===== config.mk =====
export PLATFORM = ihp-sg13g2
export DESIGN_NAME = db_multi_ctrl
export DESIGN_NICKNAME = d
export VERILOG_FILES = /design/src/rtl/db_multi_ctrl.sv
export SDC_FILE = /design/constraint.sdc
export NUM_CORES = 1
export LEC_CHECK = 0
export BUFFER_PORTS_ARGS = -buffer_cell sg13g2_buf_4
export CORE_MARGIN = 20
export CORE_UTILIZATION = 50
export DETAILED_ROUTE_END_ITERATION = 10
export MAX_ROUTING_LAYER = Metal4
export PLACE_DENSITY = 0.78
export SLEW_MARGIN = 10
export SYNTH_ARGS = -nofsm -noshare
export SYNTH_HDL_FRONTEND = slang
export SYNTH_SLANG_ARGS = --single-unit

===== constraint.sdc =====
create_clock -name clk -period 1.57 [get_ports clk]
set_input_delay 0.0785 -clock clk [delete_from_list [all_inputs] [get_ports clk]]
set_output_delay 0.0785 -clock clk [all_outputs]
set_load 0.01 [all_outputs]

===== src/rtl/db_multi_ctrl.sv =====
// Multi-channel switch debounce controller.
// A single free-running prescaler paces per-channel confirm counters. Each
// confirmed level change is posted to a per-channel pending flag. A
// round-robin arbiter then drains those flags into one valid/ready event slot.
module db_multi_ctrl #(
  parameter int NCH     = 4,
  parameter int TICK_W  = 19,
  parameter int CONFIRM = 3,
  localparam int CH_W   = (NCH > 1) ? $clog2(NCH) : 1
) (
  input  logic            clk,
  input  logic            rst,
  input  logic [NCH-1:0]  sw,
  output logic [NCH-1:0]  db,
  output logic [NCH-1:0]  rise,
  output logic [NCH-1:0]  fall,
  output logic            evt_valid,
  input  logic            evt_ready,
  output logic [CH_W-1:0] evt_ch,
  output logic            evt_edge,
  output logic            evt_ovf
);

  // CONFIRM is at most 7, so a 3-bit counter always covers 0..CONFIRM-1.
  localparam int CNT_W = 3;

  logic [NCH-1:0]            sync1_q, sync2_q;
  logic [TICK_W-1:0]         presc_q;
  logic                      tick;

  logic [NCH-1:0][CNT_W-1:0] cnt_q, cnt_d;
  logic [NCH-1:0]            db_q, db_d;
  logic [NCH-1:0]            accept;
  logic [NCH-1:0]            rise_q, fall_q;

  logic [NCH-1:0]            pend_q, pend_d;
  logic [NCH-1:0]            pend_edge_q, pend_edge_d;
  logic                      evt_valid_q, evt_valid_d;
  logic [CH_W-1:0]           evt_ch_q, evt_ch_d;
  logic                      evt_edge_q, evt_edge_d;
  logic                      ovf_q, ovf_d;
  logic [CH_W-1:0]           ptr_q, ptr_d;

  logic                      gnt_found;
  logic [CH_W-1:0]           gnt_idx;
  logic                      slot_load;

  // Two-flop synchroniser for the raw pads, plus the shared prescaler.
  always_ff @(posedge clk or posedge rst) begin
    // NOTE: sequential state uses non-blocking assignments so every flop
    // samples the pre-edge value of its source, independent of block order.
    if (rst) begin
      sync1_q <= '0;
      sync2_q <= '0;
      presc_q <= '0;
    end else begin
      sync1_q <= sw;
      sync2_q <= sync1_q;
      presc_q <= presc_q + TICK_W'(1);
    end
  end

  // Tick fires when the prescaler is 0, so the first one occurs right after reset.
  assign tick = (presc_q == '0);

  // Confirm counters: a new level must persist for CONFIRM ticks to be accepted.
  always_comb begin
    // NOTE: each variable gets a default first, so no path leaves it
    // unassigned and no latch is inferred.
    cnt_d  = cnt_q;
    db_d   = db_q;
    accept = '0;
    for (int i = 0; i < NCH; i++) begin
      if (sync2_q[i] == db_q[i]) begin
        cnt_d[i] = '0;
      end else if (tick) begin
        if (cnt_q[i] == CNT_W'(CONFIRM - 1)) begin
          accept[i] = 1'b1;
          db_d[i]   = sync2_q[i];
          cnt_d[i]  = '0;
        end else begin
          cnt_d[i] = cnt_q[i] + CNT_W'(1);
        end
      end
    end
  end

  // Debounced level and single-cycle edge pulses, aligned with the db change.
  always_ff @(posedge clk or posedge rst) begin
    if (rst) begin
      cnt_q  <= '0;
      db_q   <= '0;
      rise_q <= '0;
      fall_q <= '0;
    end else begin
      cnt_q  <= cnt_d;
      db_q   <= db_d;
      rise_q <= accept & db_d;
      fall_q <= accept & ~db_d;
    end
  end

  // Round-robin search: find the first pending channel at or after ptr, wrapping.
  always_comb begin
    logic [CH_W:0] sum;
    logic [CH_W-1:0] idx;
    gnt_found = 1'b0;
    gnt_idx   = '0;
    sum       = '0;
    idx       = '0;
    for (int k = 0; k < NCH; k++) begin
      sum = {1'b0, ptr_q} + (CH_W + 1)'(k);
      if (sum >= (CH_W + 1)'(NCH)) begin
        sum = sum - (CH_W + 1)'(NCH);
      end
      idx = sum[CH_W-1:0];
      if (!gnt_found && pend_q[idx]) begin
        gnt_found = 1'b1;
        gnt_idx   = idx;
      end
    end
  end

  // The slot may reload when it is empty or when its event is being accepted.
  assign slot_load = !evt_valid_q || evt_ready;

  // Slot loading, pending-flag bookkeeping and overflow detection.
  always_comb begin
    pend_d      = pend_q;
    pend_edge_d = pend_edge_q;
    evt_valid_d = evt_valid_q;
    evt_ch_d    = evt_ch_q;
    evt_edge_d  = evt_edge_q;
    ptr_d       = ptr_q;
    ovf_d       = ovf_q;

    if (slot_load) begin
      evt_valid_d = gnt_found;
      if (gnt_found) begin
        evt_ch_d        = gnt_idx;
        evt_edge_d      = pend_edge_q[gnt_idx];
        pend_d[gnt_idx] = 1'b0;
        ptr_d = (gnt_idx == CH_W'(NCH - 1)) ? '0 : gnt_idx + CH_W'(1);
      end
    end

    // A grant in this cycle has already cleared pend_d, so an edge that
    // coincides with its own grant re-arms the flag without an overflow.
    for (int i = 0; i < NCH; i++) begin
      if (accept[i]) begin
        if (pend_d[i]) begin
          ovf_d = 1'b1;
        end
        pend_d[i]      = 1'b1;
        pend_edge_d[i] = db_d[i];
      end
    end
  end

  // Event slot, pending queue, round-robin pointer and sticky overflow.
  always_ff @(posedge clk or posedge rst) begin
    if (rst) begin
      pend_q      <= '0;
      pend_edge_q <= '0;
      evt_valid_q <= 1'b0;
      evt_ch_q    <= '0;
      evt_edge_q  <= 1'b0;
      ovf_q       <= 1'b0;
      ptr_q       <= '0;
    end else begin
      pend_q      <= pend_d;
      pend_edge_q <= pend_edge_d;
      evt_valid_q <= evt_valid_d;
      evt_ch_q    <= evt_ch_d;
      evt_edge_q  <= evt_edge_d;
      ovf_q       <= ovf_d;
      ptr_q       <= ptr_d;
    end
  end

  assign db        = db_q;
  assign rise      = rise_q;
  assign fall      = fall_q;
  assign evt_valid = evt_valid_q;
  assign evt_ch    = evt_ch_q;
  assign evt_edge  = evt_edge_q;
  assign evt_ovf   = ovf_q;

endmodule


==> results of run 1 <==
[worst max-delay path: stages, from the launching register on]
cell      delay [ns]
dfrbpq_1        0.22
nor4_1          0.21
nand3_1         0.15
or2_1           0.19
buf_2           0.15
nor3_2          0.11
buf_1           0.12
a21oi_1         0.07
o21ai_1         0.08
[path summary, 6_finish.rpt]
kind	end	slack, ns	from	cells after the start
min reg2reg	sync2_q[3]$_DFF_PP0_	0.19	sync1_q[3]$_DFF_PP0_	0
max in group asynchronous	pend_edge_q[2]$_DFFE_PP0P_	1.05	rst	4
min	db[3]$_DFF_PP0_	0.01	rst	2
max reg2reg	pend_edge_q[2]$_DFFE_PP0P_	0.14	presc_q[0]$_DFF_PP0_	8
min in group clk	sync2_q[3]$_DFF_PP0_	0.19	sync1_q[3]$_DFF_PP0_	0
max	pend_edge_q[2]$_DFFE_PP0P_	0.14	presc_q[0]$_DFF_PP0_	8
[layout make-up]
class / count / area [um2] / area share, %
Multi-Input combinational cell: 178 / 1870 / 29.8
Clock inverter: 14 / 76.2 / 1.22
Clock buffer: 17 / 392 / 6.26
Sequential cell: 66 / 3230 / 51.6
Inverter: 21 / 114 / 1.83
Timing Repair Buffer: 49 / 581 / 9.27
[cell usage after synthesis, drive strengths merged]
cell,instances,area (um2)
or2,4,36.3
nand3,14,127
mux2,2,36.3
nor2,17,127
a22oi,2,21.7
a21oi,15,136
a21o,6,76.2
nor2b,4,36.3
or4,1,14.5
xnor2,20,290
nand2,22,160
nor4,9,98.0
nand4,7,76.2
inv,21,114
and4,1,14.5
nand2b,5,45.4
and2,3,27.2
or3,2,25.4
nor3,9,103
o21ai,16,145
xor2,8,116
a221oi,1,14.5
nand3b,6,76.2
dfrbpq,66,3230
and3,4,50.8
buf,4,38.1
[what timing repair did]
| item | CTS | global route |
|---|---|---|
| endpoints found under the hold margin | 5 | 0 |
| hold buffers | 5 | 0 |
| endpoints found under the setup margin | 0 | 5 |
| setup buffers | 0 | 4 |
| gates resized for setup | 0 | 1 |
[metal layers]
| metal | wire length [um] | part of all wire (%) |
|---|---|---|
| Metal2 | 4470 | 58 |
| Metal3 | 3080 | 40 |
| Metal5 | 0 | 0 |
| Metal4 | 107 | 1.4 |
[metrics by stage]
step                std cells  utilization, %  total power, mW  hold WS (ns)  cell area, um2
detailed placement        305            56.6             2.66         0.171            5660
global route              345            62.6             4.06        0.0105            6260
global placement          305            56.6             2.65         0.170            5660
CTS                       341            62.1             3.96       0.00589            6210
finish                    345            62.6             3.93        0.0146            6260
floorplan                 269               -             2.56         0.111            5240
[kinds of logic (layout without fill, tap and decap cells)]
group | after synthesis | count (layout) | synth area share (%)
compound gates | 40 | 40 | 7.51
xor+xnor | 28 | 28 | 7.76
buf+inv | 25 | 101 | 2.91
flops | 66 | 66 | 61.7
mux | 2 | 2 | 0.693
simple gates | 108 | 108 | 19.4
[state kept, by name (all words and copies together), names as in the netlist]
register	flops
evt_ovf	1
sync1_q	4
evt_ch	2
sync2_q	4
presc_q	19
db	4
ptr_q	2
cnt_q	12
pend_edge_q	4
evt_edge	1
pend_q	4
fall	4
rise	4
evt_valid	1
[power by group]
part	total [mW]	internal, mW	switching (mW)
Clock	1.28	0.794	0.490
Sequential	2.39	2.35	0.0385
Combinational	0.250	0.122	0.128
==> run metrics, run 1 <==
hold crit path type=primary input to async pin; sequential-to-total area share from yosys stat=61.7%; Ports=24; Max Freq=701 MHz; port bufs=23; most frequent cells in the layout=66 x dfrbpq_1, 35 x inv_1, 25 x buf_4; Skew-Pair Late Insertion Delay=0.34 ns; Final Hold Vio Count=0; Clock Pin Slew Worst Setup and Hold Paths=0.03 ns; Iter 0 DRT Violations=160; YS warnings=1; Max clock buf depth=2; GR Overflow Total=0; Metal4 GRT Util=0.0702%; commonest non-fill, non-tap cell in the layout=dfrbpq_1; Final Wtd Congestion=0.574; Peak VDD IR=5630 uV; routed len/inst=22.2 um; CP Max Fanout=8; WS Path Type=flop to flop; Cell Rows=26; fraction of layout cells with a size suffix above 1=14.2%; Distinct cells, synth=30; max-fanout violation count=1; power density cells=627 mW/mm2; synthesized area per cell=19.5 um2; leakage=276 nW; Routed WL=7.65 mm; first-pass GRT wire length=12.3 mm; Initial Utilization=52.4%; clock tree root driver cell=buf_4; Vias=2063; endpoints failing setup=0; Antenna Nets Post-Route=0; Slew @ Worst Pin=0.294 ns; Arr. time, crit path=1.63 ns; Remaining DRCs=0; Most Crowded Layer GR=Metal2; Tmin final=1.43 ns; flops & latches, synth=66; htree depth=4; mean number of vias per cell=5.98; max cap viols=0; worst path required time=1.77 ns; Worst Skew=0.00939 ns; Syn Nets=276; run status=finished, violations left; Pre-Repair DR Iteration Count=4; failing checks=max-fanout violations; # fillers=475; all-layer global routing usage=7.74%; die width=142 um; Nets=340; vias in the first global route=2038; crit share post-route=90.9%; Final WS setup=0.143 ns; pin count of the biggest net entering global routing=17; Core ar.=0.0100 mm2; Pins Over Slew Limit=0; Metal3 Track Usage GR=8.06%; initial antenna violation count=0; Mapped Cells=269; RSZ-0062 raised after global routing=no; # diodes=0; tap cells=0; Die H=142 um; synthesized area=0.00524 mm2; dpl hpwl=5.61 mm; Slew HR=88.3%; Die ar.=0.0203 mm2; GRT Metal2 Usage=15.0%; CP startpoint kind=flop; CTS tree=done; CTS Buf Count=17; area grow syn2layout=19.5%; clock sinks=66; CP Capture Type=flop; dpl ws=0.0880 ns; Post-Route Setup TNS=0 ns
Power figures use the tool's default switching activity.
==> inputs of run 2 (changes only) <==
Settings changed: PLACE_DENSITY 0.78 to 0.73.
==> run 2 against run 1 <==
The run still ends with max-fanout violations unresolved. Maximum frequency is 2.2% lower. Sequential power hardly changed. Total power is 0.62% lower. Setup slack worse by 0.032 ns. Non-clock buffer count shrank 3. Largest cell class unchanged. Largest power group unchanged.
==> run metrics, run 2 (same netlist as run 1, synthesis figures left out) <==
run status=finished, violations left; failing checks=max-fanout violations; htree depth=4; Die H=142 um; largest delay contributor family on the critical path=simple AND/OR/NAND/NOR gates; fin cells=342; crit share post-route=92.9%; max cap viols=0; DP Cell Count=303; Final Wtd Congestion=0.575; Skew-Pair Late Insertion Delay=0.33 ns; most frequent cells in the layout=66 x dfrbpq_1, 35 x inv_1, 24 x buf_4; mean number of vias per cell=5.83; RSZ-0062 raised after global routing=yes; die width=142 um; max-fanout violation count=1; Pins Over Slew Limit=0; Vias=1994; Initial Utilization=52.4%; pin count of the biggest net entering global routing=17; tap cells=0; Final Hold Vio Count=0; worst path required time=1.78 ns; CP Max Fanout=6; Ports=24; routed len/inst=21.2 um; Die ar.=0.0203 mm2; top flop regs=presc_q (19), cnt_q (12); stages on the worst setup path=6; leakage=274 nW; Pre-Repair DR Iteration Count=4; R2R depth=6; Worst Skew=0.00643 ns; all-layer global routing usage=7.53%; Core ar.=0.0100 mm2; area grow syn2layout=18.9%; Design Power=3.90 mW; commonest non-fill, non-tap cell in the layout=dfrbpq_1; wl on Metal2=4.15 mm; flop2flop setup slack=0.11 ns; Iter 0 DRT Violations=144; Clock Pin Slew Worst Setup and Hold Paths=0.03 ns; slowest CP cell=dfrbpq_1; max FFs per register=19; Arr. time, crit path=1.67 ns; max incr delay on CP=0.24 ns; first-pass GRT wire length=12.0 mm; Biggest register=presc_q; hold crit path type=primary input to async pin; # fillers=504; Metal4 wire len=57 um; port bufs=23; Post-Route Setup TNS=0 ns; dpl hpwl=5.25 mm; Antenna Nets Post-Route=0; CP Capture Type=flop; Peak VDD IR=6880 uV; Routed WL=7.24 mm; Max clock buf depth=2; WS Path Type=flop to flop; clock tree root driver cell=buf_4; GR Overflow Total=0; # diodes=0; smallest hold slack=0.0924 ns; Tmin final=1.46 ns; Final WS setup=0.111 ns; Max Freq=685 MHz; Slew @ Worst Pin=0.250 ns; Nets=337; clock sinks=66; vias in the first global route=2087; CTS tree=done; Cell Chain, Critical Path=nand4_1 -> nor3_2 -> nand3_1 -> nor3_2 -> nand4_1 -> xnor2_1; Buf/Inv on CP=0; WL Metal3=3.03 mm; dpl ws=0.114 ns; power density cells=627 mW/mm2; Cell Rows=26; CP startpoint kind=flop; endpoints failing setup=0; Slew HR=90.0%; Remaining DRCs=0; CTS Buf Count=17; initial antenna violation count=0; fraction of layout cells with a size suffix above 1=14.0%
-- run 2: changes by cell type in the layout (fill, tap and decap cells not counted), sizes merged --
cell	previous run	this run
buf	61	58
-- run 2: area by class of cell --
| cell class | count | area [um2] | area share [%] |
|---|---|---|---|
| Clock inverter | 14 | 76.2 | 1.22 |
| Sequential cell | 66 | 3230 | 51.9 |
| Multi-Input combinational cell | 178 | 1860 | 29.9 |
| Clock buffer | 17 | 392 | 6.29 |
| Timing Repair Buffer | 46 | 550 | 8.83 |
| Inverter | 21 | 114 | 1.84 |
-- run 2: metal layers --
layer / global-route usage [%] / vias to the layer above / part of all wire (%)
Metal3: 8.26 / 21 / 42
Metal5: - / - / 0
Metal1: - / 1104 / -
Metal2: 14.1 / 869 / 57
Metal4: 0 / 0 / 0.79
-- run 2: worst register-to-register path, delay by kind of cell (launching register included) --
family / cells / stage delay, ns
and+or+nand+nor: 5 / 0.98
xor gates and xnor gates: 1 / 0.12
DFF: 1 / 0.24
-- run 2: report_power, final --
part	total, mW	switching [mW]	internal, mW
clock	1.27	0.474	0.794
combinational	0.242	0.121	0.121
sequential	2.39	0.0381	2.36
-- run 2: worst paths after layout --
path	startpoint	endpoint
worst max-delay path	presc_q[0]$_DFF_PP0_	presc_q[18]$_DFF_PP0_
worst min-delay path	rst	sync1_q[2]$_DFF_PP0_
worst max register to register	presc_q[0]$_DFF_PP0_	presc_q[18]$_DFF_PP0_
worst min register to register	sync1_q[2]$_DFF_PP0_	sync2_q[2]$_DFF_PP0_
max in group asynchronous	rst	cnt_q[11]$_DFFE_PP0P_
min in group clk	sync1_q[2]$_DFF_PP0_	sync2_q[2]$_DFF_PP0_
-- run 2: per-stage QoR --
step | cell area [um2] | util, %
after detailed placement | 5650 | 56.5
after CTS | 6200 | 62.0
after global routing | 6230 | 62.3
after floorplan | 5240 | -
after global placement | 5650 | 56.5
final | 6230 | 62.3
-- run 2: timing repair --
action                                 in CTS  in global routing
setup buffers                               0                  3
hold buffers                                5                  0
gates resized for setup                     0                  2
setup endpoints to repair                   0                  4
endpoints found under the hold margin       5                  0
==> inputs of run 3 (changes only) <==
Settings changed: ABC_AREA set to 1.
==> run 3 against run 2 <==
The flow still finishes with violations (max-fanout violations). Sequential cell count did not move. Sequential share of layout area shrank 2.3 points. Maximum frequency up 0.81%. First-iteration DRC count shrank 45%. Setup slack better by 0.012 ns. Sequential power grew 2%. Final area grew 4.7%.
==> run metrics, run 3 <==
most used cell, CP=nand2_1; fin cells=409; Slew HR=89.7%; Worst Skew=0.00695 ns; RSZ-0062 raised after global routing=yes; all-layer global routing usage=7.76%; GR Overflow Total=0; Post-DP Area=0.00591 mm2; initial antenna violation count=0; dpl hpwl=6.06 mm; run status=finished, violations left; # diodes=0; Comb power frac=12.0%; Max clock buf depth=2; Buf/Inv on CP=2; Cell Chain, Critical Path=buf_4 -> nand2_1 -> o21ai_1 -> nand2_1 -> nand2_1 -> inv_1 -> nand2_1 -> nand3_1 -> nand2_2 -> nand2_1 -> o21ai_1 -> nor2_1 -> nor2_1 -> nand2_1; post-layout util=64.0%; routed len/inst=19.6 um; Seq pwr share=57.8%; Post-Route Setup TNS=0 ns; max-fanout violation count=1; top cells by area, synth=dfrbpq_1 60%, nand2_1 6.4%, inv_1 4.7%, nor2_1 4.6%, o21ai_1 3.5%; Biggest register=presc_q; crit share post-route=92.2%; Clock Pin Slew Worst Setup and Hold Paths=0.03 ns; cell area after layout=0.00652 mm2; share of the synthesized area in the top cell type=59.7%; pin count of the biggest net entering global routing=17; Synth area leader=dfrbpq_1; R2R depth=14; fraction of layout cells with a size suffix above 1=14.2%; Final Hold Vio Count=0; CTS tree=done; DP Cell Count=371; clock sinks=66; RR Startpoint=ptr_q[0]$_DFFE_PP0P_; CP startpoint kind=flop; flops & latches, synth=66; endpoints failing setup=0; Distinct cells, synth=21; wl on Metal2=4.58 mm; WL Metal3=3.24 mm; clock power share=30.1%; first-pass GRT wire length=13.3 mm; Peak VDD IR=3660 uV; Skew-Pair Late Insertion Delay=0.33 ns; # fillers=518; synthesized area per cell=16.6 um2; top flop regs=presc_q (19), cnt_q (12); max cap viols=0; Critical Path Source=ptr_q[0]$_DFFE_PP0P_; Slew @ Worst Pin=0.259 ns; Worst setup endpoint=evt_ovf$_DFF_PP0_; die width=144 um; YS warnings=1; synthesized area=0.00541 mm2; Commonest cells post-synth=66 x dfrbpq_1, 48 x nand2_1, 47 x inv_1, 34 x nor2_1, 21 x o21ai_1; Initial Utilization=53.1%; worst path required time=1.79 ns; flop2flop setup slack=0.12 ns; Most used DFF post-synth=dfrbpq_1; Design Power=4.22 mW; failing checks=max-fanout violations; Iter 0 DRT Violations=79; Max Freq=691 MHz; most numerous cell in the Yosys netlist=dfrbpq_1; Remaining DRCs=0; Mapped Cells=326; Internal=3.40 mW; tap cells=0; Tmin final=1.45 ns; CP Capture Type=flop; Sw Ratio=19.4%; mean number of vias per cell=5.76; dpl ws=0.0339 ns; sequential-to-total area share from yosys stat=59.7%; htree depth=4; Core ar.=0.0102 mm2; Die H=144 um; WS Path Type=flop to flop; Antenna Nets Post-Route=0; clock tree root driver cell=buf_4; power density cells=647 mW/mm2; smallest hold slack=0.0486 ns; max incr delay on CP=0.22 ns; max FFs per register=19; Ports=24; area grow syn2layout=20.4%; vias in the first global route=2368; switching power=819 uW; most frequent cells in the layout=65 x dfrbpq_1, 60 x inv_1, 46 x nand2_1; Routed WL=8.00 mm; CP Max Fanout=8; Final WS setup=0.123 ns; Arr. time, crit path=1.66 ns; largest delay contributor family on the critical path=simple AND/OR/NAND/NOR gates; CTS Buf Count=17; Cell Rows=26; stages on the worst setup path=14; leakage=269 nW; commonest non-fill, non-tap cell in the layout=dfrbpq_1; hold crit path type=primary input to async pin; Nets=404; Syn Nets=333; Pins Over Slew Limit=0; Metal4 wire len=170 um; r2r endpoint=evt_ovf$_DFF_PP0_; port bufs=23; slowest CP cell=dfrbpq_2; Pre-Repair DR Iteration Count=4; Final Wtd Congestion=0.604; Vias=2354; Die ar.=0.0208 mm2
run 3: cell count changes after synthesis, sizes merged, moves of 4 or more:
cell    before  now
o21ai       16   21
or2          4    0
xnor2       20    9
nor2b        4   11
inv         21   47
xor2         8    3
a21oi       15   19
nand2       22   49
nor2        17   34
nor3         9   19
nand3b       6    0
run 3: per-layer routing:
layer	part of all wire, %	global-route usage (%)	vias to the layer above
Metal1	-	-	1275
Metal2	57	14.4	1037
Metal3	41	8.55	42
Metal4	2.1	0.0440	0
Metal5	0	-	-
run 3: kinds of logic (layout without fill, tap and decap cells):
logic type             count (synthesis)  after routing  synth area share (%)
AND/OR/NAND/NOR                      152            152                  23.7
flip-flops                            66             66                  59.7
buffers and inverters                 50            133                  5.16
AO/OA/AOI/OAI                         46             46                  8.21
XOR/XNOR                              12             12                  3.22
run 3: final cells by class:
class / instances / area (um2) / area share (%)
clock buffers: 17 / 392 / 6.01
clock inverters: 14 / 76.2 / 1.17
inverters: 47 / 258 / 3.95
multi-input cells: 210 / 1950 / 29.8
flip-flops and latches: 66 / 3240 / 49.6
repair buffers: 55 / 615 / 9.43
run 3: worst reg2reg max path: stages, from the launching register on:
cell	delay, ns
dfrbpq_2	0.22
buf_4	0.13
nand2_1	0.06
o21ai_1	0.07
nand2_1	0.10
nand2_1	0.09
inv_1	0.06
nand2_1	0.05
nand3_1	0.09
nand2_2	0.07
nand2_1	0.09
o21ai_1	0.15
nor2_1	0.06
nor2_1	0.06
nand2_1	0.04
run 3: worst min path at each step:
| stage | start | slack [ns] | end |
|---|---|---|---|
| after global routing | rst | 0.03 | presc_q[9]$_DFF_PP0_ |
| after CTS | rst | 0.04 | presc_q[9]$_DFF_PP0_ |
| after detailed placement | sw[0] | 0.17 | sync1_q[0]$_DFF_PP0_ |
| after global placement | sw[0] | 0.17 | sync1_q[0]$_DFF_PP0_ |
| after floorplan | sw[0] | 0.11 | sync1_q[0]$_DFF_PP0_ |
| final | rst | 0.05 | presc_q[9]$_DFF_PP0_ |
run 3: timing repair:
action / 4_1_cts / 5_1_grt
gates resized for setup: 0 / 12
setup endpoints to repair: 0 / 16
hold buffers: 4 / 0
setup buffers: 0 / 3
hold endpoints to repair: 4 / 0
run 3: power by group through the flow:
stage | Clock (mW) | Combinational (mW) | Sequential, mW
2_1_floorplan | 0 | 0.335 | 2.46
3_3_place_gp | 0 | 0.475 | 2.46
3_5_place_dp | 0 | 0.486 | 2.46
4_1_cts | 1.30 | 0.498 | 2.44
5_1_grt | 1.37 | 0.575 | 2.44
6_report | 1.27 | 0.508 | 2.44
